==> src/rtl/uart_pkg.sv <==
// Shared UART RX definitions: field encodings, frame limits and the captured
// frame configuration record.
package uart_pkg;

   localparam int MIN_PRESCALE = 4;
   localparam int MIN_DATA     = 5;
   localparam int MAX_DATA     = 8;
   localparam int MAX_FRAME    = 12;

   typedef enum logic [1:0] {
      FIELD_START  = 2'd0,
      FIELD_DATA   = 2'd1,
      FIELD_PARITY = 2'd2,
      FIELD_STOP   = 2'd3
   } field_t;

   typedef struct packed {
      logic [3:0] data_len;
      logic       par_en;
      logic       stop2;
   } frame_cfg_t;

   function automatic logic [3:0] clamp_data(input logic [3:0] d);
      if (d < 4'(MIN_DATA))      return 4'(MIN_DATA);
      else if (d > 4'(MAX_DATA)) return 4'(MAX_DATA);
      else                       return d;
   endfunction

   // Start + data + optional parity + stop(s); 7..12 for a clamped config.
   function automatic logic [3:0] frame_len(input frame_cfg_t c);
      return 4'd2 + c.data_len + {3'b0, c.par_en} + {3'b0, c.stop2};
   endfunction

endpackage

==> src/rtl/rx_sample_decode.sv <==
// Combinational decode of sample strobes, bit/frame completion and the
// current field from the frame counters and the captured configuration.
module rx_sample_decode
   import uart_pkg::*;
#(
   parameter int PWIDTH = 6,
   parameter int BWIDTH = 4
) (
   input  logic              busy,
   input  logic [PWIDTH-1:0] edge_counter,
   input  logic [BWIDTH-1:0] bit_counter,
   input  logic [PWIDTH-1:0] prescale,
   input  frame_cfg_t        cfg,
   output logic [1:0]        field,
   output logic [2:0]        samp_strobe,
   output logic              bit_done,
   output logic              frame_done
);

   logic [PWIDTH-1:0] half;
   logic [BWIDTH-1:0] last_bit;
   logic [BWIDTH-1:0] dlen;
   field_t            fld;

   assign half     = prescale >> 1;
   assign last_bit = BWIDTH'(frame_len(cfg)) - BWIDTH'(1);
   assign dlen     = BWIDTH'(cfg.data_len);

   // Captured prescale is at least 4, so half-1 never underflows and
   // half+1 never passes the last edge of the bit.
   assign samp_strobe[0] = busy && (edge_counter == half - PWIDTH'(1));
   assign samp_strobe[1] = busy && (edge_counter == half);
   assign samp_strobe[2] = busy && (edge_counter == half + PWIDTH'(1));

   assign bit_done   = busy && (edge_counter == prescale - PWIDTH'(1));
   assign frame_done = bit_done && (bit_counter == last_bit);

   always_comb begin
      fld = FIELD_STOP;
      if (!busy || bit_counter == '0)                   fld = FIELD_START;
      else if (bit_counter <= dlen)                     fld = FIELD_DATA;
      else if (cfg.par_en && bit_counter == dlen + BWIDTH'(1)) fld = FIELD_PARITY;
   end

   assign field = fld;

endmodule

==> src/rtl/rx_frame_timer.sv <==
// UART RX frame timer: edge/bit counters over a whole frame, with config
// captured at frame start and decoded strobes for the sampler and checkers.
module rx_frame_timer
   import uart_pkg::*;
#(
   parameter int PWIDTH = 6,
   parameter int BWIDTH = 4
) (
   input  logic              clk,
   input  logic              rst,
   input  logic              enable,
   input  logic [PWIDTH-1:0] prescale,
   input  logic [3:0]        data_len,
   input  logic              par_en,
   input  logic              stop2,
   output logic [PWIDTH-1:0] edge_counter,
   output logic [BWIDTH-1:0] bit_counter,
   output logic [1:0]        field,
   output logic              busy,
   output logic [2:0]        samp_strobe,
   output logic              bit_done,
   output logic              frame_done
);

   typedef enum logic {IDLE, RUN} state_t;

   state_t            state, state_nxt;
   logic [PWIDTH-1:0] edge_cnt, edge_nxt;
   logic [BWIDTH-1:0] bit_cnt, bit_nxt;
   logic [PWIDTH-1:0] p_cfg, p_nxt;
   frame_cfg_t        cfg, cfg_nxt;
   logic              capture;

   always_ff @(posedge clk or negedge rst) begin
      if (!rst) begin
         state    <= IDLE;
         edge_cnt <= '0;
         bit_cnt  <= '0;
         p_cfg    <= '0;
         cfg      <= '0;
      end else begin
         state    <= state_nxt;
         edge_cnt <= edge_nxt;
         bit_cnt  <= bit_nxt;
         p_cfg    <= p_nxt;
         cfg      <= cfg_nxt;
      end
   end

   always_comb begin
      state_nxt = state;
      edge_nxt  = edge_cnt;
      bit_nxt   = bit_cnt;
      p_nxt     = p_cfg;
      cfg_nxt   = cfg;
      capture   = 1'b0;
      case (state)
         IDLE: begin
            if (enable) begin
               state_nxt = RUN;
               capture   = 1'b1;
               edge_nxt  = '0;
               bit_nxt   = '0;
            end
         end
         RUN: begin
            if (!enable) begin
               // Abort: drop straight to idle, no frame_done.
               state_nxt = IDLE;
               edge_nxt  = '0;
               bit_nxt   = '0;
            end else if (bit_done) begin
               edge_nxt = '0;
               if (frame_done) begin
                  bit_nxt = '0;
                  capture = 1'b1;
               end else begin
                  bit_nxt = bit_cnt + BWIDTH'(1);
               end
            end else begin
               edge_nxt = edge_cnt + PWIDTH'(1);
            end
         end
         default: state_nxt = IDLE;
      endcase
      if (capture) begin
         p_nxt            = (prescale < PWIDTH'(MIN_PRESCALE)) ? PWIDTH'(MIN_PRESCALE) : prescale;
         cfg_nxt.data_len = clamp_data(data_len);
         cfg_nxt.par_en   = par_en;
         cfg_nxt.stop2    = stop2;
      end
   end

   assign busy         = (state == RUN);
   assign edge_counter = edge_cnt;
   assign bit_counter  = bit_cnt;

   rx_sample_decode #(.PWIDTH(PWIDTH), .BWIDTH(BWIDTH)) u_decode (
      .busy         (busy),
      .edge_counter (edge_cnt),
      .bit_counter  (bit_cnt),
      .prescale     (p_cfg),
      .cfg          (cfg),
      .field        (field),
      .samp_strobe  (samp_strobe),
      .bit_done     (bit_done),
      .frame_done   (frame_done)
   );

endmodule

==> config.mk <==
export PLATFORM = asap7
export DESIGN_NAME = rx_frame_timer
export DESIGN_NICKNAME = d
export VERILOG_FILES = /design/src/rtl/uart_pkg.sv /design/src/rtl/rx_sample_decode.sv /design/src/rtl/rx_frame_timer.sv
export SDC_FILE = /design/constraint.sdc
export NUM_CORES = 1
export LEC_CHECK = 0
export BUFFER_PORTS_ARGS = -buffer_cell BUFx2_ASAP7_75t_R
export CORE_MARGIN = 2
export CORE_UTILIZATION = 40
export CORNER = WC
export CTS_CLUSTER_SIZE = 24
export DETAILED_ROUTE_END_ITERATION = 7
export GPL_TIMING_DRIVEN = 0
export PLACE_DENSITY_LB_ADDON = 0.2
export SETUP_SLACK_MARGIN = 40.0
export SLEW_MARGIN = 20
export SYNTH_ARGS = -nofsm -noshare
export SYNTH_HDL_FRONTEND = slang
export SYNTH_SLANG_ARGS = --single-unit
==> constraint.sdc <==
# times in ps, capacitances in fF
create_clock -name clk -period 1340 [get_ports clk]
set_input_delay 67 -clock clk [delete_from_list [all_inputs] [get_ports clk]]
set_output_delay 67 -clock clk [all_outputs]
set_load 10 [all_outputs]
==> asap7_excerpts/config.mk <==
# Some lines of asap7/config.mk
# The design's config.mk overrides what is set with ?=.
export DONT_USE_CELLS          = *x1p*_ASAP7* *xp*_ASAP7*
export DONT_USE_CELLS          += SDF* ICG*
export IO_PLACER_H             ?= M4
export IO_PLACER_V             ?= M5
export PLACE_DENSITY ?= 0.60
export MIN_ROUTING_LAYER       ?= M2
export MIN_CLK_ROUTING_LAYER   ?= M4
export MAX_ROUTING_LAYER       ?= M7
==> asap7_excerpts/tech.lef <==
# Some lines of asap7/lef/asap7_tech_1x_201209.lef
LAYER M2
  TYPE ROUTING ;
  DIRECTION HORIZONTAL ;
  WIDTH 0.018 ;
  PITCH 0.045 0.036 ;
END M2
LAYER M3
  TYPE ROUTING ;
  DIRECTION VERTICAL ;
  PITCH 0.036 ;
  WIDTH 0.018 ;
END M3
LAYER M4
  TYPE ROUTING ;
  DIRECTION HORIZONTAL ;
  PITCH 0.048 ;
  WIDTH 0.024 ;
END M4
LAYER M5
  TYPE ROUTING ;
  DIRECTION VERTICAL ;
  PITCH 0.048 ;
  WIDTH 0.024 ;
END M5
LAYER M6
  TYPE ROUTING ;
  DIRECTION HORIZONTAL ;
  PITCH 0.064 ;
  WIDTH 0.032 ;
END M6
LAYER M7
  TYPE ROUTING ;
  DIRECTION VERTICAL ;
  PITCH 0.064 ;
  WIDTH 0.032 ;
  TYPE ROUTING ;
  DIRECTION VERTICAL ;
END M7
# Some lines of asap7/lef/asap7sc7p5t_28_R_1x_220121a.lef
SITE asap7sc7p5t
  CLASS CORE ;
  SIZE 0.054 BY 0.270 ;
END asap7sc7p5t
==> asap7_excerpts/setRC.tcl <==
# Some lines of asap7/setRC.tcl
# kohm/um and fF/um, for estimates until the routed wires are extracted.
set_layer_rc -layer M2 -resistance 4.62311E-02 -capacitance 1.84542E-01
set_layer_rc -layer M3 -resistance 3.63251E-02 -capacitance 1.53955E-01
set_layer_rc -layer M4 -resistance 2.03083E-02 -capacitance 1.89434E-01
set_layer_rc -layer M5 -resistance 1.93005E-02 -capacitance 1.71593E-01
set_layer_rc -layer M6 -resistance 1.18619E-02 -capacitance 1.76146E-01
set_layer_rc -layer M7 -resistance 1.25311E-02 -capacitance 1.47030E-01
set_wire_rc -signal -resistance 3.23151E-02 -capacitance 1.73323E-01
set_wire_rc -clock -resistance 5.13971E-02 -capacitance 1.44549E-01
==> asap7_excerpts/cells.lib <==
/* Parts of the Liberty data used for synthesis and timing (excerpt, values as in the source). It
   holds, for a selection of cell families, the type with the most total area after synthesis of run
   1. Some cells of the worst setup path after layout of run 1 are included. Delay tables are given
   for some arcs of that path, cut to the rows and columns near its slews and loads. Of an arc's
   conditions, only those that set its delay on the path are kept. Units and nominal conditions, the
   same in each file, are given once. Everything else is left out. */
/* asap7/lib/NLDM/asap7sc7p5t_AO_RVT_SS_nldm_211120.lib.gz */
library (asap7sc7p5t_AO_RVT_SS_nldm_211120) {
  delay_model : table_lookup;
  capacitive_load_unit (1,ff);
  leakage_power_unit : "1pW";
  time_unit : "1ps";
  voltage_unit : "1V";
  nom_temperature : 100;
  nom_voltage : 0.63;
  operating_conditions (PVT_0P63V_100C) {
    process : 1;
    temperature : 100;
    voltage : 0.63;
  }
  cell (AO21x1_ASAP7_75t_R) {
    area : 0.08748;
    leakage_power () {
      value : 1595.57;
    }
    pin (Y) {
      direction : output;
      function : "(A1 * A2) + (B)";
    }
    pin (A1) {
      direction : input;
      capacitance : 0.514506;
    }
    pin (A2) {
      direction : input;
      capacitance : 0.528252;
    }
    pin (B) {
      direction : input;
      capacitance : 0.529141;
    }
  }
}
/* asap7/lib/NLDM/asap7sc7p5t_INVBUF_RVT_SS_nldm_220122.lib.gz */
library (asap7sc7p5t_INVBUF_RVT_SS_nldm_211120) {
  lu_table_template (delay_template_7x7_x1) {
    variable_1 : input_net_transition;
    variable_2 : total_output_net_capacitance;
  }
  cell (BUFx2_ASAP7_75t_R) {
    area : 0.0729;
    pin (Y) {
      direction : output;
      function : "A";
      timing () {
        related_pin : "A";
        timing_sense : positive_unate;
        timing_type : combinational;
        cell_rise (delay_template_7x7_x1) {
          index_1 ("20, 40, 80");
          index_2 ("5.76, 11.52");
          values ( \
            "44.8399, 63.53", \
            "51.6744, 70.2806", \
            "62.1418, 80.8792" \
          );
        }
      }
    }
    pin (A) {
      direction : input;
      capacitance : 0.5065;
    }
  }
}
/* asap7/lib/NLDM/asap7sc7p5t_OA_RVT_SS_nldm_211120.lib.gz */
library (asap7sc7p5t_OA_RVT_SS_nldm_211120) {
  lu_table_template (delay_template_7x7_x1) {
    variable_1 : input_net_transition;
    variable_2 : total_output_net_capacitance;
  }
  cell (OA211x2_ASAP7_75t_R) {
    area : 0.11664;
    leakage_power () {
      value : 2244.72;
    }
    pin (Y) {
      direction : output;
      function : "(A1 * B * C) + (A2 * B * C)";
    }
    pin (A1) {
      direction : input;
      capacitance : 0.452518;
    }
    pin (A2) {
      direction : input;
      capacitance : 0.481403;
    }
    pin (B) {
      direction : input;
      capacitance : 0.364942;
    }
    pin (C) {
      direction : input;
      capacitance : 0.375156;
    }
  }
  cell (OAI21x1_ASAP7_75t_R) {
    area : 0.11664;
    pin (Y) {
      direction : output;
      function : "(!A1 * !A2) + (!B)";
      timing () {
        related_pin : "B";
        timing_sense : negative_unate;
        timing_type : combinational;
        when : "(!A1 * A2)";
        cell_fall (delay_template_7x7_x1) {
          index_1 ("20, 40");
          index_2 ("1.44, 2.88");
          values ( \
            "19.6217, 26.0018", \
            "25.5968, 32.918" \
          );
        }
      }
    }
    pin (A1) {
      direction : input;
      capacitance : 1.02824;
    }
    pin (A2) {
      direction : input;
      capacitance : 0.874367;
    }
    pin (B) {
      direction : input;
      capacitance : 1.16756;
    }
  }
}
/* asap7/lib/NLDM/asap7sc7p5t_SEQ_RVT_SS_nldm_220123.lib */
library (asap7sc7p5t_SEQ_RVT_SS_nldm_220123) {
  lu_table_template (delay_template_7x7) {
    variable_1 : input_net_transition;
    variable_2 : total_output_net_capacitance;
  }
  cell (DFFASRHQNx1_ASAP7_75t_R) {
    area : 0.37908;
    leakage_power () {
      value : 4004.39;
    }
    pin (QN) {
      direction : output;
      function : "IQN";
      timing () {
        related_pin : "CLK";
        timing_sense : non_unate;
        timing_type : rising_edge;
        cell_fall (delay_template_7x7) {
          index_1 ("40, 80");
          index_2 ("0.72, 1.44");
          values ( \
            "92.7843, 102.134", \
            "103.8, 113.186" \
          );
        }
      }
    }
    pin (CLK) {
      direction : input;
      capacitance : 0.433982;
    }
    pin (D) {
      direction : input;
      capacitance : 0.527811;
    }
    pin (RESETN) {
      direction : input;
      capacitance : 0.704025;
    }
    pin (SETN) {
      direction : input;
      capacitance : 1.02641;
    }
    ff (IQN,IQNN) {
      clear : "!SETN";
      clocked_on : "CLK";
      next_state : "!D";
      preset : "!RESETN";
    }
  }
}
/* asap7/lib/NLDM/asap7sc7p5t_SIMPLE_RVT_SS_nldm_211120.lib.gz */
library (asap7sc7p5t_SIMPLE_RVT_SS_nldm_211120) {
  lu_table_template (delay_template_7x7_x1) {
    variable_1 : input_net_transition;
    variable_2 : total_output_net_capacitance;
  }
  cell (AND2x2_ASAP7_75t_R) {
    area : 0.08748;
    leakage_power () {
      value : 2258.46;
    }
    pin (Y) {
      direction : output;
      function : "(A * B)";
    }
    pin (A) {
      direction : input;
      capacitance : 0.447496;
    }
    pin (B) {
      direction : input;
      capacitance : 0.490388;
    }
  }
  cell (FAx1_ASAP7_75t_R) {
    area : 0.20412;
    pin (CON) {
      direction : output;
      function : "(!A * !B) + (!A * !CI) + (!B * !CI)";
      timing () {
        related_pin : "CI";
        timing_sense : negative_unate;
        timing_type : combinational;
        when : "(A * !B)";
        cell_fall (delay_template_7x7_x1) {
          index_1 ("10, 20");
          index_2 ("0.72, 1.44");
          values ( \
            "21.6189, 28.1491", \
            "24.8813, 31.3667" \
          );
        }
      }
    }
    pin (SN) {
      direction : output;
      function : "(A * B * !CI) + (A * !B * CI) + (!A * B * CI) + (!A * !B * !CI)";
    }
    pin (A) {
      direction : input;
      capacitance : 1.68142;
    }
    pin (B) {
      direction : input;
      capacitance : 1.83977;
    }
    pin (CI) {
      direction : input;
      capacitance : 1.3961;
    }
  }
  cell (NOR2x1_ASAP7_75t_R) {
    area : 0.08748;
    pin (Y) {
      direction : output;
      function : "(!A * !B)";
      timing () {
        related_pin : "A";
        timing_sense : negative_unate;
        timing_type : combinational;
        cell_rise (delay_template_7x7_x1) {
          index_1 ("10, 20");
          index_2 ("0.72, 1.44, 2.88");
          values ( \
            "15.5768, 20.2614, 29.4979", \
            "18.4022, 23.1218, 32.4145" \
          );
        }
      }
    }
    pin (A) {
      direction : input;
      capacitance : 0.940205;
    }
    pin (B) {
      direction : input;
      capacitance : 0.955654;
    }
  }
  cell (OR2x2_ASAP7_75t_R) {
    area : 0.08748;
    pin (Y) {
      direction : output;
      function : "(A) + (B)";
      timing () {
        related_pin : "B";
        timing_sense : positive_unate;
        timing_type : combinational;
        cell_rise (delay_template_7x7_x1) {
          index_1 ("20, 40, 80");
          index_2 ("1.44, 2.88");
          values ( \
            "30.8943, 36.2329", \
            "37.8395, 43.1584", \
            "48.3695, 53.9155" \
          );
        }
      }
    }
    pin (A) {
      direction : input;
      capacitance : 0.473034;
    }
    pin (B) {
      direction : input;
      capacitance : 0.486821;
    }
  }
  cell (XOR2x2_ASAP7_75t_R) {
    area : 0.16038;
    pin (Y) {
      direction : output;
      function : "(A * !B) + (!A * B)";
      timing () {
        related_pin : "A";
        timing_sense : negative_unate;
        timing_type : combinational;
        when : "B";
        cell_rise (delay_template_7x7_x1) {
          index_1 ("20, 40, 80, 160");
          index_2 ("1.44, 2.88");
          values ( \
            "52.5122, 58.5064", \
            "58.6494, 64.6361", \
            "67.591, 73.5733", \
            "80.065, 86.0556" \
          );
        }
      }
    }
    pin (A) {
      direction : input;
      capacitance : 0.847255;
    }
    pin (B) {
      direction : input;
      capacitance : 0.901156;
    }
  }
}
== The excerpt's cells in the synthesized netlist of run 1 ==
Instances and area
  DFFASRHQNx1: count 23, total area 8.719 µm²
  OA211x2: count 17, total area 1.983 µm²
  AND2x2: count 20, total area 1.750 µm²
  AO21x1: count 18, total area 1.575 µm²
  BUFx2: count 18, total area 1.312 µm²
  OAI21x1: count 9, total area 1.050 µm²
  XOR2x2: count 4, total area 0.642 µm²
  NOR2x1: count 6, total area 0.525 µm²
  OR2x2: count 3, total area 0.262 µm²
  FAx1: count 1, total area 0.204 µm²
  types not in the excerpt (28): count 166, total area 17.452 µm²
  all cells: count 285, total area 35.473 µm²

== Slew, load and delay along the final worst setup path of run 1 ==
Extracted parasitics: loads include the wires, and delays are computed at the effective capacitance, not at the whole load.
Start of the path
  path kind: register to output
  clock arrival at the launching flip-flop: 74.6 ps
Arcs
  DFFASRHQNx1: arc CLK to QN, transitions rise to fall, wire delay to the input 0.0 ps, input transition 66.9 ps, fanout 1, load capacitance 0.57 fF, cell delay 98.2 ps, output arrival 172.8 ps
  BUFx2: arc A to Y, transitions fall to fall, wire delay to the input 0.0 ps, input transition 32.3 ps, fanout 7, load capacitance 6.29 fF, cell delay 50.3 ps, output arrival 223.1 ps
  XOR2x2: arc A to Y, transitions fall to rise, wire delay to the input 1.5 ps, input transition 40.9 ps, fanout 2, load capacitance 1.55 fF, cell delay 59.3 ps, output arrival 283.9 ps
  OR2x2: arc B to Y, transitions rise to rise, wire delay to the input 0.1 ps, input transition 21.8 ps, fanout 1, load capacitance 1.45 fF, cell delay 31.5 ps, output arrival 315.6 ps
  FAx1: arc CI to CON, transitions rise to fall, wire delay to the input 0.1 ps, input transition 19.8 ps, fanout 2, load capacitance 1.33 fF, cell delay 30.3 ps, output arrival 345.9 ps
  FAx1: arc CON to SN, transitions fall to rise, wire delay to the input 0.0 ps, input transition 58.0 ps, fanout 1, load capacitance 0.97 fF, cell delay 34.6 ps, output arrival 380.5 ps
  XNOR2x2: arc A to Y, transitions rise to fall, wire delay to the input 0.1 ps, input transition 78.3 ps, fanout 1, load capacitance 1.00 fF, cell delay 68.8 ps, output arrival 449.4 ps
  NOR2x1: arc A to Y, transitions fall to rise, wire delay to the input 0.1 ps, input transition 17.0 ps, fanout 1, load capacitance 1.26 fF, cell delay 21.0 ps, output arrival 470.6 ps
  OAI21x1: arc B to Y, transitions rise to fall, wire delay to the input 0.1 ps, input transition 25.7 ps, fanout 2, load capacitance 2.79 fF, cell delay 27.4 ps, output arrival 498.1 ps
  NOR2x2: arc B to Y, transitions fall to rise, wire delay to the input 0.4 ps, input transition 36.6 ps, fanout 9, load capacitance 6.52 fF, cell delay 38.0 ps, output arrival 536.5 ps
  BUFx2: arc A to Y, transitions rise to rise, wire delay to the input 0.8 ps, input transition 57.5 ps, fanout 1, load capacitance 10.25 fF, cell delay 70.1 ps, output arrival 607.4 ps
At the end point
  arrival: 608.6 ps
  required time: 1273.0 ps
  path slack: 664.4 ps

==> results.ini, run 1 <==
[sta]
relSlewSlack = 0.499
fmax_mhz = 1480
tightest_slew_ps = 160
skew_ps = 7.35
finalSetupTns_ps = 0
layout_min_cycle_time_ps = 676
hold_viol_final = 0
timing.final.crit_share = 0.504
hold_slack_ps = 4.15
setup_viol = 0
drv_slew = 0
rsz0062_at_grt = false

[drt]
first_iter_violations = 83
viasPerCell = 6.64
dr.pass1.iters = 3
wl_m3_um = 374
m4WireLength_um = 58
num_vias = 2734
ant_nets = 0
avgRoutedWirePerCell_um = 1.85
wl_m2_um = 314
wirelength_um = 764
drc = 0

[floorplan]
die_y_um = 13.4
io_pins = 33
core_um2 = 85.8
rows = 34
dieArea_um2 = 180
start_util = 0.414
die_w_um = 13.4

[worst_setup_path]
cp_common_cell = BUFx2
critPathLaunchType = flop
cpMaxStageDelayCell = DFFASRHQNx1
worstPathRequired_ps = 1273
crit_fanout = 9
max_stage_delay_ps = 98
critPathKind = reg -> out
worst_ep_arrival_time_ps = 609
crit_path_end_kind = output port
crit_chain = BUFx2, XOR2x2, OR2x2, FAx1, XNOR2x2, NOR2x1, OAI21x1, NOR2x2, BUFx2

[layout]
nFillCells = 491
layout-drive-gt1-share = 0.407
final_common_cell = BUFx2
n_antenna_cell = 0
fin_util = 0.479
nNetsFinal = 361
final_cell_mix = BUFx2 (55), INVx1 (31), DFFASRHQNx1 (23), TIEHIx1 (23), AND2x2 (20)
syn_to_final_growth_pct = 15.9

[synthesis]
yosys_warnings = 1
async_flop_share = 1.00
synth_top_area_share = 0.246
ys_seq_area_frac = 0.246
synthCells = 285
synthTopCellsByArea = DFFASRHQNx1 (25%), OA211x2 (5.6%), AND2x2 (4.9%), AO21x1 (4.4%), NAND2x1 (4.2%)
netlist_area_um2 = 35.5
synthFlopType = DFFASRHQNx1
avgSynthCellArea_um2 = 0.124
ys_seq_elements = 23
yosysTopAreaCell = DFFASRHQNx1
synth_cell_types = 38

[global_routing]
grt_max_degree = 24
grt_overflow = 0
grt_pass1_vias = 2507
grt_usage = 0.0522
grt_first_pass_wirelength_mm = 1.26

[placed_design]
gp_congestion = 0.577
portBuffers = 32
hpwl_um = 588

[clock_tree]
cts_htree_levels = 1
ctsRootBufferMaster = BUFx2
cts_made_buffers = 3
cts.sinks = 23
cts_buffer_depth = 2
clk_transition_reported_paths_ps = 67
post_cts_resized = 0
clk_latency_ps = 76
cts_setup_buffers = 0
cts_tree = built

[outcome]
status = finished, final reports clean

[pwr]
p_leak_nw = 434
power_frac_seq = 0.267
p_sw_frac = 0.428
powerDensity_mw_per_mm2 = 1400
p_clk_frac = 0.132
power_frac_comb = 0.600
internal_power_mw = 0.0325
switchingPower_mw = 0.0246
ir_worst_vdd_uv = 354

[hold_path]
hold_path_class = in -> async

[run]
maxCapViolCount = 0

[final timing paths]
path	end	from	slack, ps	depth (start not counted)
worst max-delay path	frame_done	cfg[2]	664	9
worst min-delay path	p_cfg[3]	rst	4	1
worst max register to register	cfg[4]	cfg[2]	713	11
worst min register to register	cfg[4]	cfg[4]	121	2
max in group asynchronous	busy	rst	1294	1
min in group clk	busy	enable	13	2
[per-layer routing]
layer,global-route usage,up-vias,part of all wire
M1,-,1071,-
M2,0.121,1506,0.41
M3,0.106,137,0.49
M4,0.0151,20,0.076
M5,0.00989,0,0.021
M6,0,0,0
M7,0,-,0
[Yosys cell counts, drive strengths merged, types with 6 or more instances]
library cell	count
OAI21	9
OA21	6
AOI211	6
XNOR2	13
OR3	13
NOR2	7
DFFASRHQN	23
OA211	17
BUF	34
INV	32
OR4	11
AND2	20
AO21	18
AND3	15
AOI22	6
NAND2	17
[layout make-up]
cell class	instances	area [µm²]	area share
buffer	34	3.30	0.0801
clock buffer	4	0.292	0.00709
inverter	32	1.41	0.0344
multi-input combinational	195	22.0	0.535
sequential	23	8.72	0.212
tap	68	1.98	0.0482
tie	23	1.01	0.0245
timing repair buffer	33	2.41	0.0585
[power groups by stage]
stage	logic [mW]	clock network, mW	registers [mW]
3_5_place_dp	0.0345	0	0.0158
5_1_grt	0.0363	0.00825	0.0156
2_1_floorplan	0.0303	0	0.0156
3_3_place_gp	0.0345	0	0.0158
4_1_cts	0.0347	0.00781	0.0154
6_report	0.0346	0.00763	0.0154
[cell families (layout without fill, tap and decap cells)]
kind of cell	after synthesis	in the layout	synth area share
compound gates	79	79	0.271
xor+xnor	17	17	0.0789
fa+ha+maj	4	4	0.0169
buf+inv	66	103	0.133
flops	23	23	0.246
other cells	1	23	0.00123
simple gates	95	95	0.253
[through the flow]
stage / cell area, µm² / setup WS, ps / power [mW] / cells
2_1_floorplan: 36.4 / 754 / 0.0459 / 307
6_report: 41.1 / 664 / 0.0576 / 412
4_1_cts: 41.1 / 661 / 0.0579 / 412
3_3_place_gp: 40.8 / 725 / 0.0503 / 407
3_5_place_dp: 40.8 / 720 / 0.0504 / 407
5_1_grt: 41.1 / 631 / 0.0602 / 412
[repair_timing]
item | in CTS | in global routing
endpoints found under the hold margin | 1 | 0
setup endpoints to repair | 0 | 0
hold buffers | 1 | 0
[worst max-delay path: cells and delay by family, from the launching register on]
family / cells / cell delay (ps)
compound gates: 1 / 27
buf+inv: 2 / 120
flops: 1 / 98
fa+ha+maj: 1 / 65
simple gates: 3 / 91
xor+xnor: 2 / 128
[state kept, by name (all words and copies together) (netlist names)]
| name | cells |
|---|---|
| busy | 1 |
| edge_counter | 6 |
| cfg | 6 |
| bit_counter | 4 |
| p_cfg | 6 |
Note: power is estimated with default switching activity, not from simulation.
==> inputs of run 2 (changes only) <==
==> constraint.sdc (replaced) <==
# times in ps, capacitances in fF
create_clock -name clk -period 600 [get_ports clk]
set_input_delay 30 -clock clk [delete_from_list [all_inputs] [get_ports clk]]
set_output_delay 30 -clock clk [all_outputs]
set_load 10 [all_outputs]
==> results.ini, run 2 (synthesized netlist as in run 1, its figures left out) <==
[layout]
fin_area_um2 = 43.0  ; +4.5%
fin_util = 0.501  ; +0.0218
layout-drive-gt1-share = 0.438  ; +0.0307
regArea_um2 = 8.72  ; unchanged
multiInputGateArea_um2 = 22.0  ; unchanged
nNetsFinal = 378  ; +4.7%
n_antenna_cell = 0  ; unchanged
final_cell_mix = BUFx2 (62), INVx1 (30), DFFASRHQNx1 (23), TIEHIx1 (23), AND2x2 (20)
nFillCells = 496  ; +1.0%
final_cells = 429  ; +4.1%
syn_to_final_growth_pct = 21.2
final_common_cell = BUFx2

[drt]
first_iter_violations = 127  ; +53%
dr.pass1.iters = 2  ; -1
wirelength_um = 794  ; +3.9%
wl_m3_um = 373  ; -0.27%
avgRoutedWirePerCell_um = 1.85  ; -0.19%
ant_nets = 0  ; unchanged
wl_m2_um = 328  ; +4.5%
drc = 0  ; unchanged
m4WireLength_um = 69  ; +19%
num_vias = 2884  ; +5.5%
viasPerCell = 6.72  ; +1.3%
top_layer_used = M5

[placed_design]
dp_cells = 407  ; unchanged
dp_slack_ps = 2.02  ; -718 ps
placed_area_um2 = 40.8  ; +0.21%
hpwl_um = 589  ; +0.20%
gp_congestion = 0.574  ; -0.55%
portBuffers = 32  ; unchanged

[global_routing]
grt_pass1_vias = 2596  ; +3.6%
grt_first_pass_wirelength_mm = 1.29  ; +2.2%
grt_overflow = 0  ; unchanged
grt_max_degree = 24  ; unchanged
grt_usage = 0.0532  ; +0.00103

[clock_tree]
ctsRootBufferMaster = BUFx2
cts_buffer_depth = 2  ; unchanged
cts_htree_levels = 1  ; unchanged
clk_latency_ps = 76  ; about the same
cts_made_buffers = 3  ; unchanged
clk_transition_reported_paths_ps = 70  ; +3 ps
cts_tree = built
cts.sinks = 23  ; unchanged

[pwr]
powerDensity_mw_per_mm2 = 3230  ; +130%
p_leak_nw = 477  ; +10%
ir_worst_vdd_uv = 1200  ; +240%

[worst_setup_path]
cp_common_cell = BUFx3
cpMaxStageDelayCell = DFFASRHQNx1
critPathLaunchType = flop
crit_chain = BUFx3, XOR2x2, OR2x2, FAx1, XNOR2x2, NOR2x1, OAI21x1, BUFx3, OR4x1, OA211x2, BUFx6f
worst_ep_arrival_time_ps = 669  ; +61 ps
crit_fanout = 6  ; -3
max_stage_delay_ps = 100  ; +2 ps
crit_path_end_kind = flop
critPathKind = reg -> reg
worstPathRequired_ps = 688  ; -585 ps

[sta]
drv_slew = 0  ; unchanged
fmax_mhz = 1720
timing.final.crit_share = 0.969
relSlewSlack = 0.480  ; -0.0193
finalWorstSetupSlack_ps = 18.4  ; -646 ps
layout_min_cycle_time_ps = 582
setup_viol = 0  ; unchanged
rsz0062_at_grt = true
finalSetupTns_ps = 0  ; unchanged
hold_viol_final = 0  ; unchanged
tightest_slew_ps = 167  ; +6.16 ps
skew_ps = 8.69  ; +1.34 ps

[hold_path]
hold_path_class = in -> reg

[floorplan]
rows = 34  ; unchanged
dieArea_um2 = 180  ; unchanged
core_um2 = 85.8  ; unchanged
die_y_um = 13.4  ; unchanged
start_util = 0.414  ; unchanged
io_pins = 33  ; unchanged
die_w_um = 13.4  ; unchanged

[outcome]
status = finished, final reports clean

[run]
maxCapViolCount = 0  ; unchanged

run 2: area by class of cell:
class	instances	area share
well taps	68	0.0461
repair buffers	50	0.0912
plain buffers	34	0.0814
clock buffers	4	0.00984
inverters	32	0.0332
multi-input cells	195	0.512
flip-flops and latches	23	0.203
tie cells	23	0.0234
run 2: repair_timing:
item                                    in CTS  in global routing
endpoints found under the hold margin       25                  0
gates resized for setup                      6                  9
pin swaps                                    7                 13
endpoints found under the setup margin      17                 20
hold buffers                                 6                  0
setup buffers                                5                  5
gates cloned                                 2                  0
run 2: power breakdown:
part	switching (mW)	internal, mW	total (mW)
registers	0.00320	0.0308	0.0340
clock network	0.0119	0.00955	0.0215
logic	0.0420	0.0411	0.0835
total	0.0571	0.0814	0.139
run 2: final timing paths:
path,from,endpoint,slack (ps),depth (start not counted)
setup / recovery,cfg[2],cfg[0],18,11
hold / removal,prescale[2],p_cfg[2],5,4
setup reg to reg,cfg[2],cfg[0],18,11
hold reg to reg,cfg[4],cfg[4],125,2
max in group asynchronous,rst,p_cfg[0],540,3
min in group asynchronous,rst,p_cfg[2],17,3
run 2: worst max-delay path: cells and delay by family, from the launching register on:
family | cells | cell delay (ps)
fa+ha+maj | 1 | 64
compound gates | 2 | 91
xor+xnor | 2 | 116
simple gates | 3 | 108
buf+inv | 3 | 112
flops | 1 | 100
run 2: per-stage QoR:
stage	hold slack [ps]	power, mW
floorplan	1.75	0.103
global placement	44.1	0.112
detailed placement	44.3	0.113
CTS	2.03	0.137
global route	2.59	0.145
finish	5.31	0.139
run 2: routing by layer:
metal / vias up / global-route usage
M3: 153 / 0.102
M7: - / 0
M5: 0 / 0.0121
M1: 1105 / -
M2: 1596 / 0.126
M4: 30 / 0.0180
M6: 0 / 0
==> inputs of run 3 (changes only) <==
--- a/config.mk
+++ b/config.mk
@@ -7,7 +7,7 @@
 export LEC_CHECK = 0
 export BUFFER_PORTS_ARGS = -buffer_cell BUFx2_ASAP7_75t_R
 export CORE_MARGIN = 2
-export CORE_UTILIZATION = 40
+export CORE_UTILIZATION = 54
 export CORNER = WC
 export CTS_CLUSTER_SIZE = 24
 export DETAILED_ROUTE_END_ITERATION = 7
==> results.ini, run 3 (synthesized netlist as in run 1, its figures left out) <==
[floorplan]
io_pins = 33  ; unchanged
rows = 29  ; -15%
core_um2 = 63.0  ; -27%
die_w_um = 12.1  ; -9.8%
start_util = 0.563  ; +0.149
dieArea_um2 = 147  ; -19%
die_y_um = 12.1  ; -9.8%

[pwr]
internal_power_mw = 0.0811  ; -0.37%
ir_worst_vdd_uv = 1190  ; -1.3%
p_clk_frac = 0.158  ; +0.003
powerDensity_mw_per_mm2 = 3270  ; +1.0%
power_frac_seq = 0.245  ; about the same
p_leak_nw = 474  ; -0.80%
power.total_mw = 0.139  ; +0.30%
switchingPower_mw = 0.0578  ; +1.3%
power_frac_comb = 0.598  ; -0.003
p_sw_frac = 0.415  ; +0.00397

[drt]
first_iter_violations = 76  ; -40%
wirelength_um = 778  ; -2.0%
wl_m2_um = 311  ; -5.2%
drc = 0  ; unchanged
viasPerCell = 6.87  ; +2.1%
wl_m3_um = 385  ; +3.2%
dr.pass1.iters = 4  ; +2
m4WireLength_um = 74  ; +7.2%
num_vias = 2870  ; -0.49%
avgRoutedWirePerCell_um = 1.86  ; +0.56%
ant_nets = 0  ; unchanged

[sta]
drv_slew = 0  ; unchanged
skew_ps = 8.11  ; -0.574 ps
hold_viol_final = 0  ; unchanged
setup_viol = 0  ; unchanged
rsz0062_at_grt = true
fmax_mhz = 1710  ; -0.35%
finalWorstSetupSlack_ps = 16.4  ; -2.02 ps
hold_slack_ps = 7.08  ; +1.78 ps
finalSetupTns_ps = 0  ; unchanged
tightest_slew_ps = 166  ; -0.264 ps
timing.final.crit_share = 0.973  ; +0.00336
relSlewSlack = 0.480  ; +0.000824
layout_min_cycle_time_ps = 584  ; +2.02 ps

[placed_design]
dp_slack_ps = 5.23  ; +3.22 ps
portBuffers = 32  ; unchanged
hpwl_um = 565  ; -4.0%
gp_congestion = 0.583  ; +1.6%

[hold_path]
hold_path_class = in -> reg

[worst_setup_path]
critPathLaunchType = flop
crit_chain = BUFx3, XOR2x2, OR2x2, FAx1, XNOR2x2, NOR2x1, OAI21x1, BUFx3, OR4x1, OA211x2, BUFx6f
critPathTopFamily = XOR/XNOR gates
cp_common_cell = BUFx3
crit_buf_inv = 3  ; unchanged
crit_path_end_kind = flop
crit_fanout = 6  ; unchanged
cpMaxStageDelayCell = DFFASRHQNx1
worstPathRequired_ps = 689  ; +2 ps
critPathKind = reg -> reg
worst_ep_arrival_time_ps = 673  ; +4 ps
max_stage_delay_ps = 100  ; about the same

[layout]
final_cell_mix = BUFx2 (62), INVx1 (30), DFFASRHQNx1 (23), TIEHIx1 (23), AND2x2 (20)
nNetsFinal = 377  ; -0.26%
layout-drive-gt1-share = 0.439  ; +0.00122
syn_to_final_growth_pct = 20.3
multiInputGateArea_um2 = 22.2  ; +0.80%
nFillCells = 382  ; -23%
regArea_um2 = 8.72  ; unchanged
n_antenna_cell = 0  ; unchanged
final_common_cell = BUFx2

[clock_tree]
cts_buffer_depth = 2  ; unchanged
clk_latency_ps = 77  ; about the same
clk_transition_reported_paths_ps = 72  ; +2 ps
ctsRootBufferMaster = BUFx2
cts_made_buffers = 3  ; unchanged
cts.sinks = 23  ; unchanged
cts_tree = built
cts_htree_levels = 1  ; unchanged

[global_routing]
use_m4 = 0.0169  ; -0.00109
gr-usage-m3 = 0.133  ; +0.0306
grt_first_pass_wirelength_mm = 1.26  ; -1.8%
grt_overflow = 0  ; unchanged
grt_max_degree = 24  ; unchanged
use_m2 = 0.145  ; +0.0190
busiest_layer = M2
grt_pass1_vias = 2611  ; +0.58%
grt_usage = 0.0631  ; +0.00993

[run]
maxCapViolCount = 0  ; unchanged

[outcome]
status = finished, final reports clean

[run 3: cell count changes in the layout (fill, tap and decap cells not counted)]
cell	previous run	this run
AND5x1	1	0
AND5x2	0	1
BUFx3	8	10
BUFx4f	2	0
BUFx6f	15	14
INVx2	2	1
INVx3	0	1
[run 3: area by class of cell]
type                    count  share of cell area
tie cells                  23              0.0236
plain buffers              34              0.0806
flip-flops and latches     23               0.204
clock buffers               4             0.00991
inverters                  32              0.0338
well taps                  58              0.0396
repair buffers             49              0.0885
multi-input cells         195               0.520
[run 3: final timing paths]
check / from / slack (ps) / to / cells past startpoint
max in group asynchronous: rst / 543 / p_cfg[1] / 3
worst min register to register: cfg[4] / 118 / cfg[4] / 2
worst min-delay path: prescale[2] / 7 / p_cfg[2] / 4
min in group asynchronous: rst / 13 / cfg[3] / 3
worst max-delay path: cfg[2] / 16 / cfg[1] / 11
worst max register to register: cfg[2] / 16 / cfg[1] / 11
[run 3: routing by layer]
layer | part of all wire | vias up
M1 | - | 1106
M2 | 0.40 | 1570
M3 | 0.49 | 174
M4 | 0.095 | 20
M5 | 0.0090 | 0
M6 | 0 | 0
M7 | 0 | -
[run 3: timing repair]
action | 4_1_cts | 5_1_grt
setup endpoints to repair | 17 | 21
resized for setup | 8 | 4
pin swaps | 7 | 12
endpoints found under the hold margin | 25 | 0
setup buffers | 5 | 4
hold buffers | 6 | 0
cloned | 2 | 0
[run 3: worst min-delay path, cell delays in order]
cell and delay (ps):
BUFx2 25, INVx1 14, AO32x1 35, AOI211x1 15
[run 3: power by group through the flow]
stage	sequential, mW	clock [mW]	combinational (mW)
floorplan	0.0348	0	0.0678
global placement	0.0352	0	0.0765
detailed placement	0.0353	0	0.0769
CTS	0.0342	0.0218	0.0816
global route	0.0344	0.0231	0.0868
finish	0.0341	0.0220	0.0834
[run 3: per-stage QoR]
| stage | utilization | instance area [µm²] | std cells |
|---|---|---|---|
| after floorplan | - | 36.5 | 307 |
| after global placement | 0.644 | 40.5 | 397 |
| after detailed placement | 0.644 | 40.5 | 397 |
| after CTS | 0.669 | 42.2 | 414 |
| after global routing | 0.677 | 42.7 | 418 |
| final | 0.677 | 42.7 | 418 |
